--- src/rtl/motor_ramp_sched.sv ---
// Two-channel PWM magnitude/direction ramp scheduler fed from a command FIFO.
// Each command is ramped to in STEP increments every TICK_DIV clocks.
module motor_ramp_sched #(
   parameter int TICK_DIV = 1000,
   parameter int STEP     = 16
) (
   input  logic        clk,
   input  logic        rst,
   input  logic [31:0] cmd_data,
   input  logic        cmd_empty,
   output logic        cmd_rd_en,
   input  logic        estop,
   output logic [14:0] para_r,
   output logic [14:0] para_l,
   output logic        dir_r,
   output logic        dir_l,
   output logic        busy
);

   typedef enum logic [1:0] {
      S_IDLE,
      S_FETCH,
      S_LATCH,
      S_RAMP
   } state_t;

   localparam logic [15:0] C_STEP = 16'(STEP);
   localparam logic [15:0] C_LAST = 16'(TICK_DIV - 1);

   state_t      r_state;
   logic [15:0] r_cnt;
   logic [14:0] r_para_r;
   logic [14:0] r_para_l;
   logic [14:0] r_tgt_r;
   logic [14:0] r_tgt_l;
   logic        r_dir_r;
   logic        r_dir_l;
   logic        r_tdir_r;
   logic        r_tdir_l;
   logic        r_rd_en;
   logic        r_busy;

   logic [15:0] w_nxt_r;
   logic [15:0] w_nxt_l;
   logic        w_tick;
   logic        w_settled;

   // Returns {dir, para} after one tick; 16-bit math so nothing wraps.
   function automatic logic [15:0] f_step(
      input logic [14:0] i_para,
      input logic        i_dir,
      input logic [14:0] i_tgt,
      input logic        i_tdir
   );
      logic [15:0] w_p;
      logic [15:0] w_t;
      logic [15:0] w_up;
      logic [15:0] w_dn;
      logic        w_d;
      w_p  = {1'b0, i_para};
      w_t  = {1'b0, i_tgt};
      w_up = w_p + C_STEP;
      w_dn = (w_p > C_STEP) ? (w_p - C_STEP) : 16'd0;
      w_d  = i_dir;
      if (i_dir != i_tdir) begin
         if (w_p != 16'd0) w_p = w_dn;
         else              w_d = i_tdir;
      end else if (w_p < w_t) begin
         w_p = (w_up < w_t) ? w_up : w_t;
      end else if (w_p > w_t) begin
         w_p = (w_dn > w_t) ? w_dn : w_t;
      end
      return {w_d, w_p[14:0]};
   endfunction

   assign w_nxt_r   = f_step(r_para_r, r_dir_r, r_tgt_r, r_tdir_r);
   assign w_nxt_l   = f_step(r_para_l, r_dir_l, r_tgt_l, r_tdir_l);
   assign w_tick    = (r_cnt == C_LAST);
   assign w_settled = (r_para_r == r_tgt_r) && (r_dir_r == r_tdir_r) &&
                      (r_para_l == r_tgt_l) && (r_dir_l == r_tdir_l);

   always_ff @(posedge clk) begin
      if (rst) begin
         r_state  <= S_IDLE;
         r_cnt    <= 16'd0;
         r_para_r <= 15'd0;
         r_para_l <= 15'd0;
         r_tgt_r  <= 15'd0;
         r_tgt_l  <= 15'd0;
         r_dir_r  <= 1'b0;
         r_dir_l  <= 1'b0;
         r_tdir_r <= 1'b0;
         r_tdir_l <= 1'b0;
         r_rd_en  <= 1'b0;
         r_busy   <= 1'b0;
      end else if (estop) begin
         // Kill drive, keep direction, and make the targets match so we rest.
         r_state  <= S_IDLE;
         r_cnt    <= 16'd0;
         r_para_r <= 15'd0;
         r_para_l <= 15'd0;
         r_tgt_r  <= 15'd0;
         r_tgt_l  <= 15'd0;
         r_tdir_r <= r_dir_r;
         r_tdir_l <= r_dir_l;
         r_rd_en  <= 1'b0;
         r_busy   <= 1'b0;
      end else begin
         unique case (r_state)
            S_IDLE: begin
               if (!cmd_empty) begin
                  r_state <= S_FETCH;
                  r_rd_en <= 1'b1;
                  r_busy  <= 1'b1;
               end
            end
            S_FETCH: begin
               r_rd_en <= 1'b0;
               r_state <= S_LATCH;
            end
            S_LATCH: begin
               r_tdir_r <= cmd_data[0];
               r_tgt_r  <= cmd_data[15:1];
               r_tdir_l <= cmd_data[16];
               r_tgt_l  <= cmd_data[31:17];
               r_cnt    <= 16'd0;
               r_state  <= S_RAMP;
            end
            S_RAMP: begin
               if (w_settled) begin
                  r_state <= S_IDLE;
                  r_busy  <= 1'b0;
                  r_cnt   <= 16'd0;
               end else begin
                  r_cnt <= w_tick ? 16'd0 : (r_cnt + 16'd1);
                  if (w_tick) begin
                     r_dir_r  <= w_nxt_r[15];
                     r_para_r <= w_nxt_r[14:0];
                     r_dir_l  <= w_nxt_l[15];
                     r_para_l <= w_nxt_l[14:0];
                  end
               end
            end
            default: r_state <= S_IDLE;
         endcase
      end
   end

   // The strobe is masked combinationally so the FIFO is never read under estop/rst.
   assign cmd_rd_en = r_rd_en & ~estop & ~rst;
   assign para_r    = r_para_r;
   assign para_l    = r_para_l;
   assign dir_r     = r_dir_r;
   assign dir_l     = r_dir_l;
   assign busy      = r_busy;

endmodule

--- config.mk ---
export PLATFORM = ihp-sg13g2
export DESIGN_NAME = motor_ramp_sched
export DESIGN_NICKNAME = d
export VERILOG_FILES = /design/src/rtl/motor_ramp_sched.sv
export SDC_FILE = /design/constraint.sdc
export NUM_CORES = 1
export LEC_CHECK = 0
export BUFFER_PORTS_ARGS = -buffer_cell sg13g2_buf_2
export CORE_ASPECT_RATIO = 0.8
export CORE_UTILIZATION = 40
export CTS_CLUSTER_DIAMETER = 80
export CTS_CLUSTER_SIZE = 7
export DETAILED_ROUTE_END_ITERATION = 12
export PLACE_DENSITY = 0.56
export RECOVER_POWER = 25
export SETUP_SLACK_MARGIN = 0.15
export SYNTH_ARGS = -nofsm -noshare
export SYNTH_HDL_FRONTEND = slang
export SYNTH_SLANG_ARGS = --single-unit
--- constraint.sdc ---
create_clock -name clk -period 3.2 [get_ports clk]
set_clock_uncertainty 0.2 [all_clocks]
set_input_delay 0.16 -clock clk [delete_from_list [all_inputs] [get_ports clk]]
set_output_delay 0.16 -clock clk [all_outputs]
set_load 0.03 [all_outputs]
Word-level counts from Yosys, hierarchy flattened
Cells that the tools add are included.

cells by class
  shift operators = 0
  $mul = 0
  reduce and logical (&&, ||, !) cells = 20
  equal/unequal tests = 14
  div/mod/pow operators = 0
  mux-type cells = 28
  bitwise logic cells = 7
  $add $sub $neg = 5
  $lt $le $gt $ge = 10

operators by type and width
  operator               number
  $mux 15                12
  $mux 16                4
  $add 15x5->16 const B  2
  $gt 16x15->1           2
  $lt 16x15->1           2
  $pmux 16 s2            1
  $sub 15x5->16 const B  2
  $eq 15x15->1           2
  $gt 15x15->1           2
  $gt 15x5->1 const B    2
  $lt 15x15->1           2
  $reduce_bool 15->1     2
  $add 16x1->16 const B  1
  $eq 16x10->1 const B   1
  $reduce_and 6->1       2
  $reduce_and 5->1       2
  $pmux 2 s4             1
  $reduce_bool 2->1      4
  $mux 1                 6
  $reduce_bool 3->1      2
  $not 1->1              5
  $eq 2x2->1 const B     2
  $mux 2                 2
  $ne 2x1->1 const B     2
  other kinds (11)       19

word-level totals
  bits in registers = 84
  output and inout port bits = 34
  bits in writable memories = 0
  bits in latches = 0
  logic and storage cells = 96
  bits in read-only memories = 0
  memories kept = 0

Longest topological paths before layout
Gate-level depths: netlist of run 1.

  depth in word-level cells = 7
  gate-level depth with buffers = 17

Least setup slack after synthesis of run 1
OpenSTA, ideal clock, no wires.

  path kind = reg-to-reg
  from = register r_para_l[8] (netlist: para_l[8])
  to = register r_para_l[12] (netlist: para_l[12])
  buffers on the path = 6
  arrival = 2.074 ns
  slack = 0.810 ns
  stages on the path, launching flop included = 18
  cells stage by stage = dfrbpq_1 > buf_8 > nor4_2 > and3_1 > buf_2 > and2_2 > buf_8 > buf_16 > o21ai_1 > o21ai_1 > nand4_1 > o21ai_1 > and2_1 > buf_8 > nor2_2 > buf_8 > a221oi_1 > or2_1

between the ends
  cells in the longest elaborated chain, start to end = 7
  elaborated cells between the ends (all ways) = 22
  classes of those cells = add/sub (2); order compare (5); eq/ne (2); mux (7); bitwise (1); reduce/logical (5)

ends and longest elaborated chain
  element                                              line  text
  from (decl)                                          33    logic [14:0] r_para_l;
  from (signal assigned)                               140   r_para_l <= w_nxt_l[14:0];
  $sub 15x5->16 / $gt 15x5->1 (equally long branches)  63    w_dn = (w_p > C_STEP) ? (w_p - C_STEP) : 16'd0;
  $mux 16                                              63
  $gt 16x15->1                                         71    w_p = (w_dn > w_t) ? w_dn : w_t;
  $mux 15                                              71
  $mux 15                                              70    end else if (w_p > w_t) begin
  $mux 15                                              68    end else if (w_p < w_t) begin
  $mux 15                                              65    if (i_dir != i_tdir) begin

Parallel ways exist; a longest one is shown, timed or not. The select of a mux whose other input is x is not followed.
A chain may end at the register's enable or synchronous reset.

Worst setup path after layout of run 1
  from = register r_para_r[14] (netlist: para_r[14])
  to = register r_para_r[13] (netlist: para_r[13])

between the ends
  cells in the longest elaborated chain, start to end = 7
  elaborated cells between the ends (all ways) = 23
  classes of those cells = add/sub (2); order compare (5); eq/ne (2); mux (7); bitwise (1); reduce/logical (6)

ends and longest elaborated chain
  element                                              line  text
  from (decl)                                          32    logic [14:0] r_para_r;
  from (signal assigned)                               138   r_para_r <= w_nxt_r[14:0];
  $sub 15x5->16 / $gt 15x5->1 (equally long branches)  63
  $mux 16                                              63
  $gt 16x15->1                                         71
  $mux 15                                              71
  $mux 15                                              70
  $mux 15                                              68
  $mux 15                                              65

Parallel ways exist; a longest one is shown, timed or not. The select of a mux whose other input is x is not followed.

==> impl_metrics.csv, run 1 <==
group,metric,value,unit
route,via_per_inst,6.49,
route,wirelength,41900,um
finish,nets,1503,
timing,period_needed,2870,ps
yosys,ys.flop_type,"dfrbpq_1",
clock_tree,root_buffer,"buf_8",
timing,drv_fanout,1,
placement,gp_congestion,0.530,
clock_tree,path_clk_slew,30,ps
clock_tree,clk_latency,300,ps
clock_tree,cts_buffers,17,
power_and_ir_drop,clockPowerShare,42.0,%
yosys,yosysUniqueCellTypes,37,
route,vias,9584,
route,wl_per_cell,28.4,um
run,maxCapViolations,0,
yosys,netlist_area,15400,sq um
die,die_h,210,um
critical_path,slowest_delay,320,ps
placement,port_buffers,69,
yosys,yosysWarnings,1,
power_and_ir_drop,swShare,17.5,%
die,dieArea,53500,sq um
power_and_ir_drop,combPwrFrac,5.5,%
die,die_x,254,um
route,metal2_length,17600,um
clock_tree,h-tree-depth,4,
clock_tree,cts.sinks,84,
placement,dp.cells,1407,
global_routing,grt_pass1_vias,9618,
yosys,ys_top_cells_by_area,"dfrbpq_1 27%, a21oi_1 7.7%, o21ai_1 7.3%",
route,wl_metal4,1510,um
critical_path,crit_family,"simple AND/OR/NAND/NOR gates",
finish,fin_cells,1477,
timing,slew_viol_final,0,
timing,min_period_over_period,89.8,%
power_and_ir_drop,power.leakage,1340,nW
finish,antennaDiodeCount,0,
critical_path,crit_path_max_fanout,7,
timing,rsz0062_at_grt,"false",
status,violations,"fanout limit",
finish,drive_gt1_share,5.35,%
critical_path,start_kind,"flip-flop",
finish,syn_to_final_growth,14.7,%
critical_path,worstPathRequired,3180,ps
route,drc_errors,0,
critical_path,crit_path_cell_trace,"nor4_2, and4_1, nand2_2, buf_1, o21ai_1, a221oi_1, buf_2, a22oi_1, o21ai_1, a21o_1, nor4_2, a21o_1, or2_1",
global_routing,grt_max_degree,17,
yosys,syn_area_per_cell,12.0,sq um
power_and_ir_drop,irDropWorstVdd,37.2,mV
yosys,ys_seq_elements,84,
route,drt_iter0_drc,586,
critical_path,slowest_stage,"and4_1",
yosys,ys_seq_area_share,26.8,%
placement,dp_hpwl,33600,um
yosys,synthCells,1279,
timing,timing_hold_violations_final,0,
status,status,"complete, but fails checks",
yosys,synth_top_area_cell,"dfrbpq_1",
global_routing,antenna_found_initial,0,
finish,fin_util,46.3,%
worst_hold_path,hp-class,"flip-flop to flip-flop",
die,start_util,40.4,%
route,metal3_length,22800,um
route,firstDrtPassIters,5,
critical_path,arrival,2860,ps
power_and_ir_drop,p_sw,0.476,mW
route,ant_nets,0,
clock_tree,cts_tree,"done",
power_and_ir_drop,power_frac_seq,52.4,%
critical_path,worst-setup-path-type,"flip-flop to flip-flop",
power_and_ir_drop,p_int,2.25,mW
die,core_area,38100,sq um
timing,fmax,348,MHz
global_routing,grt_pass1_wl,63800,um
die,ios,70,
timing,setup_viol,0,
power_and_ir_drop,finalPower,2.73,mW
die,row_count,46,
timing,worstMarginPinSlew,572,ps
critical_path,end_kind,"flip-flop",
power_and_ir_drop,pwr_density_cell,155,nW/um^2
clock_tree,cts.path.max_buffers,2,
timing,slew_headroom,77.2,%
global_routing,grt.overflow.total,0,
timing,fin_setup_tns,0,ps
global_routing,grtUsageTotal,10.2,%
critical_path,crit_buf_inv,2,
yosys,synth_top_area_share,26.8,%
die,tap_cells,0,
-- kinds of logic after synthesis --
logic type	share of synthesized area (%)
and+or+nand+nor	33.9
AOI/OAI and AO/OA	23.0
buffers and inverters	10.0
DFF	26.8
xor gates and xnor gates	5.01
muxes	1.30
other	0.0472
-- state kept, by name, indices dropped and copies added, names as in the netlist, 2 cells and up --
register and cells:
r_cnt 16, para_l 15, para_r 15, r_tgt_l 15
r_tgt_r 15, r_state 2
-- per-stage QoR --
step	cell area, sq um	hold slack [ps]	setup slack (ps)
2_1_floorplan	16000	65.8	810
3_5_place_dp	16200	111	368
4_1_cts	17600	120	333
5_1_grt	17600	146	152
6_report	17600	116	326
3_3_place_gp	16200	101	370
-- cell usage after synthesis, types with 29 or more instances --
| master | instances |
|---|---|
| nor2b_1 | 29 |
| a21oi_1 | 130 |
| nor2_1 | 109 |
| a221oi_1 | 44 |
| nor3_1 | 46 |
| xnor2_1 | 40 |
| dfrbpq_1 | 84 |
| inv_1 | 57 |
| buf_1 | 105 |
| o21ai_1 | 124 |
| nand3_1 | 46 |
| nand2_1 | 153 |
| nand2b_1 | 40 |
-- layout make-up --
| cell class | instances | area (sq um) |
|---|---|---|
| multi-input cells | 995 | 9720 |
| repair buffers | 228 | 2060 |
| clock buffers | 17 | 749 |
| clock inverters | 12 | 65.3 |
| tie cells | 84 | 610 |
| inverters | 57 | 310 |
| fillers | 2433 | 20400 |
| flip-flops and latches | 84 | 4120 |
-- power groups by stage --
stage / Sequential (mW) / Combinational (mW) / Clock (mW)
2_1_floorplan: 1.44 / 0.0869 / 0
3_3_place_gp: 1.44 / 0.122 / 0
3_5_place_dp: 1.44 / 0.122 / 0
4_1_cts: 1.43 / 0.148 / 1.17
5_1_grt: 1.43 / 0.165 / 1.21
6_report: 1.43 / 0.151 / 1.15
-- metal layers --
metal   GRT usage (%)  share of wire [%]  up-vias
Metal4         0.0730                3.6       10
Metal1              -                  -     4808
Metal3           20.2                 54      290
Metal5         0.0645               0.21        -
Metal2           20.5                 42     4476
-- final timing paths --
| path | from | endpoint | slack, ps | cells past startpoint |
|---|---|---|---|---|
| min | r_tgt_r[14]$_SDFFE_PP0P_ | r_tgt_r[14]$_SDFFE_PP0P_ | 120 | 2 |
| min reg2reg | r_tgt_r[14]$_SDFFE_PP0P_ | r_tgt_r[14]$_SDFFE_PP0P_ | 120 | 2 |
| max reg2reg | para_r[14]$_SDFFE_PP0P_ | para_r[13]$_SDFFE_PP0P_ | 330 | 13 |
| max | para_r[14]$_SDFFE_PP0P_ | para_r[13]$_SDFFE_PP0P_ | 330 | 13 |
-- worst register-to-register path: stages (launching register included) --
cell and delay, ps:
dfrbpq_1 240, nor4_2 310, and4_1 320, nand2_2 190, buf_1 170, o21ai_1 120, a221oi_1 100, buf_2 110
a22oi_1 120, o21ai_1 170, a21o_1 210, nor4_2 250, a21o_1 180, or2_1 70
-- layout by cell type (no fill, tap or decap), types with 2 or more instances in the layout --
master,synthesis,routed
nand3_1,46,46
o21ai_1,124,124
buf_1,105,146
a22oi_1,26,26
xor2_1,13,13
nand2_2,2,2
or4_1,11,11
nor2b_1,29,29
tiehi,1,84
nor2_1,109,109
a221oi_1,44,44
dlygate4sd3_1,0,35
and4_1,9,9
nand3b_1,11,11
nor3_2,2,3
buf_2,27,46
nor4_2,6,6
dfrbpq_1,84,84
xnor2_1,40,40
inv_1,57,69
or2_1,26,26
and2_1,26,26
mux2_1,11,11
or3_1,8,8
a21oi_1,130,130
nand2_1,153,153
nand4_1,26,26
nor3_1,46,45
nand2b_1,40,39
buf_16,1,16
and3_1,7,7
a21o_1,23,23
nor4_1,24,24
-- repair_timing --
| action | 4_1_cts | 5_1_grt |
|---|---|---|
| setup endpoints to repair | 0 | 6 |
| hold endpoints to repair | 37 | 0 |
| gates resized for setup | 0 | 2 |
| setup buffers | 0 | 6 |
| hold buffers | 35 | 0 |
(Power assumes the default switching activity.)
==> run 2, diff against run 1 <==
BUFFER_PORTS_ARGS = -buffer_cell sg13g2_buf_4   (was -buffer_cell sg13g2_buf_2)
CORE_UTILIZATION = 58   (was 40)
GPL_TIMING_DRIVEN = 0   (was not set)
PLACE_DENSITY = 0.77   (was 0.56)
==> run 2 against run 1 <==
Effect of this change: the flow still finishes with violations (fanout limit); first-iteration DRC count up 55%; worst hold slack better by 9.0 ps; clock-buffer cell count unchanged; power up 1.8%; critical endpoint is now para_r[3]$_SDFFE_PP0P_; largest cell class unchanged; largest power group unchanged; highest routed layer unchanged.
==> impl_metrics.csv, run 2 (synthesis gave the netlist of run 1 again) <==
group,metric,value,unit
status,status,"complete, but fails checks",
status,violations,"fanout limit",
finish,syn_to_final_growth,24.5,%
critical_path,path_common_cell,"buf_2",
timing,slew_viol_final,0,
route,drc_errors,0,
clock_tree,cts.path.max_buffers,2,
finish,top_register,"r_cnt",
placement,port_buffers,67,
route,vias,10453,
die,ios,70,
global_routing,grt_pass1_wl,67500,um
finish,n_fill_cell,1270,
route,via_per_inst,6.51,
clock_tree,clk_latency,300,ps
route,drt_iter0_drc,908,
critical_path,worstPathRequired,3160,ps
global_routing,antenna_found_initial,0,
timing,period_needed,2980,ps
clock_tree,h-tree-depth,4,
worst_hold_path,min_to,"r_tgt_r[2]$_SDFFE_PP0P_",
timing,drv_fanout,1,
finish,nets,1632,
clock_tree,cts_buffers,17,
finish,fin_util,73.4,%
finish,drive_gt1_share,9.03,%
global_routing,grt.overflow.total,0,
finish,largest_reg_flops,16,
route,ant_nets,0,
power_and_ir_drop,pwr_density_cell,145,nW/um^2
power_and_ir_drop,power.leakage,552,nW
worst_hold_path,hp-start,"r_tgt_r[2]$_SDFFE_PP0P_",
die,die_x,217,um
timing,fmax,335,MHz
critical_path,reg2reg_depth,18,
timing,worstMarginPinSlew,428,ps
timing,timing_hold_violations_final,0,
die,die_h,181,um
critical_path,end_kind,"flip-flop",
critical_path,slowest_delay,350,ps
worst_hold_path,hold_depth,2,
timing,whs,125,ps
timing,slew_headroom,82.9,%
global_routing,grt_pass1_vias,10133,
route,metal2_length,17900,um
die,dieArea,39200,sq um
placement,dp.cells,1511,
finish,final_common_cell,"buf_1",
global_routing,grtUsageTotal,14.7,%
route,wirelength,44200,um
route,wl_per_cell,27.5,um
critical_path,timing.rr.end,"para_r[3]$_SDFFE_PP0P_",
die,tap_cells,0,
placement,detailed_place.area,17500,sq um
finish,final_cell_mix,"212 x buf_1, 151 x nand2_1, 130 x a21oi_1",
critical_path,start_kind,"flip-flop",
finish,antennaDiodeCount,0,
route,firstDrtPassIters,5,
critical_path,worst-setup-path-type,"flip-flop to flip-flop",
die,start_util,59.0,%
placement,dp_hpwl,34400,um
route,metal3_length,21900,um
timing,setup_viol,0,
placement,gp_congestion,0.572,
global_routing,grt_max_degree,17,
clock_tree,cts_tree,"done",
critical_path,crit_path_max_fanout,8,
clock_tree,root_buffer,"buf_8",
critical_path,slowest_stage,"nor4_2",
timing,fin_setup_tns,0,ps
critical_path,ff2ff_setup_slack,220,ps
critical_path,r2r-start,"para_r[4]$_SDFFE_PP0P_",
run,maxCapViolations,0,
timing,min_period_over_period,93.3,%
route,top_layer,"Metal5",
power_and_ir_drop,irDropWorstVdd,6.93,mV
clock_tree,path_clk_slew,30,ps
timing,rsz0062_at_grt,"false",
route,wl_metal4,3290,um
die,core_area,26100,sq um
finish,fin_cells,1606,
worst_hold_path,hp-class,"flip-flop to flip-flop",
clock_tree,cts.sinks,84,
die,row_count,38,
finish,fin_area,19100,sq um
critical_path,crit_path_cell_trace,"buf_2, or4_1, buf_1, buf_2, buf_1, nor4_2, o21ai_1, a221oi_1, o21ai_1, a21oi_1, o21ai_1, buf_2, nand2_1, buf_2, buf_2, mux2_1, or3_1, a21oi_1",
critical_path,arrival,2940,ps
[run 2: changes by cell type in the layout (fill, tap and decap cells not counted), sizes merged]
cell / before / now
buf: 210 / 339
[run 2: layer usage]
layer	GRT usage, %	up-vias
Metal1	-	5063
Metal2	31.0	4654
Metal3	26.7	652
Metal4	0.797	84
Metal5	0.704	-
[run 2: where the power goes]
group	switching, mW	internal (mW)
clock	0.390	0.760
combinational	0.106	0.0916
sequential	0.00100	1.43
total	0.497	2.28
[run 2: worst max path at each step]
stage                           start                 endpoint
3_3_place_gp   para_l[4]$_SDFFE_PP0P_   para_l[5]$_SDFFE_PP0P_
4_1_cts        para_l[8]$_SDFFE_PP0P_   para_l[5]$_SDFFE_PP0P_
2_1_floorplan  para_l[8]$_SDFFE_PP0P_  para_l[12]$_SDFFE_PP0P_
6_report       para_r[4]$_SDFFE_PP0P_   para_r[3]$_SDFFE_PP0P_
3_5_place_dp   para_l[4]$_SDFFE_PP0P_   para_l[5]$_SDFFE_PP0P_
5_1_grt        para_r[4]$_SDFFE_PP0P_   para_r[3]$_SDFFE_PP0P_
[run 2: cell type report]
class	instances	area, sq um	area share (%)
Multi-Input combinational cell	995	9750	50.9
Tie cell	84	610	3.19
Inverter	57	310	1.62
Buffer	142	1240	6.46
Clock buffer	17	749	3.92
Sequential cell	84	4120	21.5
Timing Repair Buffer	215	2300	12.0
Clock inverter	12	65.3	0.341
[run 2: through the flow]
step                      worst slack, ps  power [mW]
after detailed placement             -294        1.59
after floorplan                       810        1.53
after global placement                242        1.58
after global routing                  111        2.84
final                                 215        2.77
after CTS                             144        2.77
[run 2: repair_timing]
| action | CTS | global route |
|---|---|---|
| pin swaps | 9 | 16 |
| hold endpoints to repair | 36 | 0 |
| endpoints found under the setup margin | 28 | 26 |
| gates resized for setup | 12 | 29 |
| setup buffers | 16 | 15 |
| hold buffers | 35 | 0 |
| cloned | 0 | 0 |
[run 2: critical path, delay by kind of cell (launching register included)]
| kind | cells | cell delay, ps |
|---|---|---|
| flops | 1 | 170 |
| compound gates | 6 | 700 |
| buf+inv | 7 | 820 |
| simple gates | 4 | 750 |
| mux | 1 | 180 |
==> run 3, diff against run 2 <==
--- a/config.mk
+++ b/config.mk
@@ -8,10 +8,11 @@
 export BUFFER_PORTS_ARGS = -buffer_cell sg13g2_buf_4
 export CORE_ASPECT_RATIO = 0.8
-export CORE_UTILIZATION = 58
+export CORE_UTILIZATION = 57
+export CTS_BUF_LIST = sg13g2_buf_2
 export CTS_CLUSTER_DIAMETER = 80
 export CTS_CLUSTER_SIZE = 7
 export DETAILED_ROUTE_END_ITERATION = 12
 export GPL_TIMING_DRIVEN = 0
-export PLACE_DENSITY = 0.77
+export PLACE_DENSITY = 0.79
 export RECOVER_POWER = 25
 export SETUP_SLACK_MARGIN = 0.15
==> constraint.sdc (replaced) <==
create_clock -name clk -period 2.65 [get_ports clk]
set_clock_uncertainty 0.2 [all_clocks]
set_input_delay 0.265 -clock clk [delete_from_list [all_inputs] [get_ports clk]]
set_output_delay 0.265 -clock clk [all_outputs]
set_load 0.03 [all_outputs]
==> run 3 against run 2 <==
Effect of this change: the flow finishes with violations (fanout limit, setup timing); sequential share of layout area fell by 1.1 points; cell area rose by 5.5%; setup slack got worse by 400 ps; critical path depth rose by 5; critical path type unchanged; largest power group unchanged.
==> impl_metrics.csv, run 3 (synthesis gave the netlist of run 1 again) <==
group,metric,value,unit
clock_tree,cts.sinks,84,
timing,setup_viol,27,
status,violations,"fanout limit, setup timing",
critical_path,worstPathRequired,2680,ps
clock_tree,h-tree-depth,4,
route,wl_per_cell,28.7,um
finish,syn_to_final_growth,31.4,%
critical_path,crit_path_max_fanout,5,
timing,slew_headroom,80.5,%
critical_path,arrival,2860,ps
timing,fin_setup_tns,-3320,ps
timing,setup_ws,-184,ps
status,status,"complete, but fails checks",
critical_path,end_kind,"flip-flop",
die,row_count,38,
finish,largest_reg_flops,16,
power_and_ir_drop,pwr_density_cell,122,nW/um^2
global_routing,grtUsageTotal,15.5,%
die,dieArea,39800,sq um
finish,drive_gt1_share,15.5,%
global_routing,grt_pass1_vias,10441,
route,via_per_inst,6.76,
die,core_area,26300,sq um
power_and_ir_drop,finalPower,2.47,mW
timing,timing_hold_violations_final,0,
clock_tree,root_buffer,"buf_2",
die,die_h,182,um
global_routing,grt.overflow.total,0,
worst_hold_path,hp-class,"primary input to flip-flop",
power_and_ir_drop,power.leakage,524,nW
route,vias,11387,
global_routing,grt_max_degree,17,
clock_tree,cts_tree,"done",
timing,slew_viol_final,0,
timing,period_needed,2830,ps
critical_path,worst-setup-path-type,"flip-flop to flip-flop",
finish,nets,1711,
route,firstDrtPassIters,8,
clock_tree,cts_buffers,17,
die,tap_cells,0,
timing,fmax,353,MHz
clock_tree,path_clk_slew,90,ps
die,die_x,219,um
placement,dp_hpwl,34800,um
route,wirelength,48300,um
route,ant_nets,0,
timing,min_period_over_period,107,%
route,drc_errors,0,
worst_hold_path,hold_depth,4,
die,ios,70,
finish,final_common_cell,"buf_1",
timing,drv_fanout,1,
finish,n_fill_cell,1180,
global_routing,grt_pass1_wl,71900,um
timing,worstMarginPinSlew,489,ps
run,maxCapViolations,0,
finish,top_register,"r_cnt",
critical_path,reg2reg_depth,23,
clock_tree,cts.path.max_buffers,2,
placement,detailed_place.area,17500,sq um
finish,fin_area,20200,sq um
finish,final_cell_mix,"224 x buf_1, 143 x nand2_1, 124 x o21ai_1",
placement,gp_congestion,0.593,
power_and_ir_drop,irDropWorstVdd,3.76,mV
clock_tree,clk_latency,380,ps
finish,antennaDiodeCount,0,
die,start_util,58.5,%
global_routing,antenna_found_initial,0,
critical_path,start_kind,"flip-flop",
route,drt_iter0_drc,1274,
placement,place_ws,-785,ps
placement,port_buffers,67,
timing,rsz0062_at_grt,"true",
## run 3: worst paths after layout
kind	startpoint	end	slack, ps
hold / removal	estop	dir_r$_SDFFE_PP0P_	80
setup / recovery	para_r[14]$_SDFFE_PP0P_	para_r[11]$_SDFFE_PP0P_	-180
setup reg to reg	para_r[14]$_SDFFE_PP0P_	para_r[11]$_SDFFE_PP0P_	-180
hold reg to reg	r_cnt[15]$_SDFFE_PP0P_	r_cnt[15]$_SDFFE_PP0P_	130
## run 3: metrics by stage
step | cells | hold WS, ps | utilization (%)
floorplan | 1362 | 96.5 | -
global placement | 1429 | 112 | 64.5
detailed placement | 1511 | 112 | 66.8
CTS | 1668 | 32.5 | 75.9
global route | 1685 | 38.5 | 76.9
finish | 1685 | 80.2 | 76.9
## run 3: metal layers
| metal | up-vias | GRT usage (%) | wire (um) |
|---|---|---|---|
| Metal1 | 5231 | - | - |
| Metal4 | 124 | 1.35 | 5380 |
| Metal2 | 5024 | 33.7 | 19000 |
| Metal5 | - | 0.429 | 1330 |
| Metal3 | 1008 | 27.3 | 22600 |
## run 3: critical path: stages (launching register included)
cell	delay, ps
dfrbpq_1	210
buf_2	90
buf_8	80
nor4_2	230
buf_2	140
nand3_1	130
buf_1	100
buf_1	70
buf_1	70
buf_1	70
buf_1	60
buf_1	60
buf_2	80
nand2_2	30
a22oi_1	60
a22oi_1	170
o21ai_1	90
buf_2	110
a21o_1	140
buf_8	90
nor4_2	110
buf_2	130
a22oi_1	100
o21ai_1	70
## run 3: layout make-up
type | count | area (sq um) | area share (%)
Clock inverter | 12 | 65.3 | 0.324
Sequential cell | 84 | 4120 | 20.4
Inverter | 57 | 314 | 1.55
Tie cell | 84 | 610 | 3.02
Clock buffer | 17 | 154 | 0.764
Buffer | 142 | 1410 | 6.97
Multi-Input combinational cell | 995 | 10000 | 49.5
Timing Repair Buffer | 294 | 3520 | 17.4
## run 3: where the power goes
| part | internal [mW] | switching, mW | total [mW] |
|---|---|---|---|
| registers | 1.70 | 0.00134 | 1.70 |
| clock network | 0.139 | 0.326 | 0.465 |
| logic | 0.156 | 0.148 | 0.305 |
## run 3: what timing repair did
item	in CTS	in global routing
gates cloned	0	0
endpoints found under the hold margin	36	0
endpoints found under the setup margin	44	41
resized for setup	160	46
setup buffers	92	17
pin swaps	70	36
hold buffers	36	0
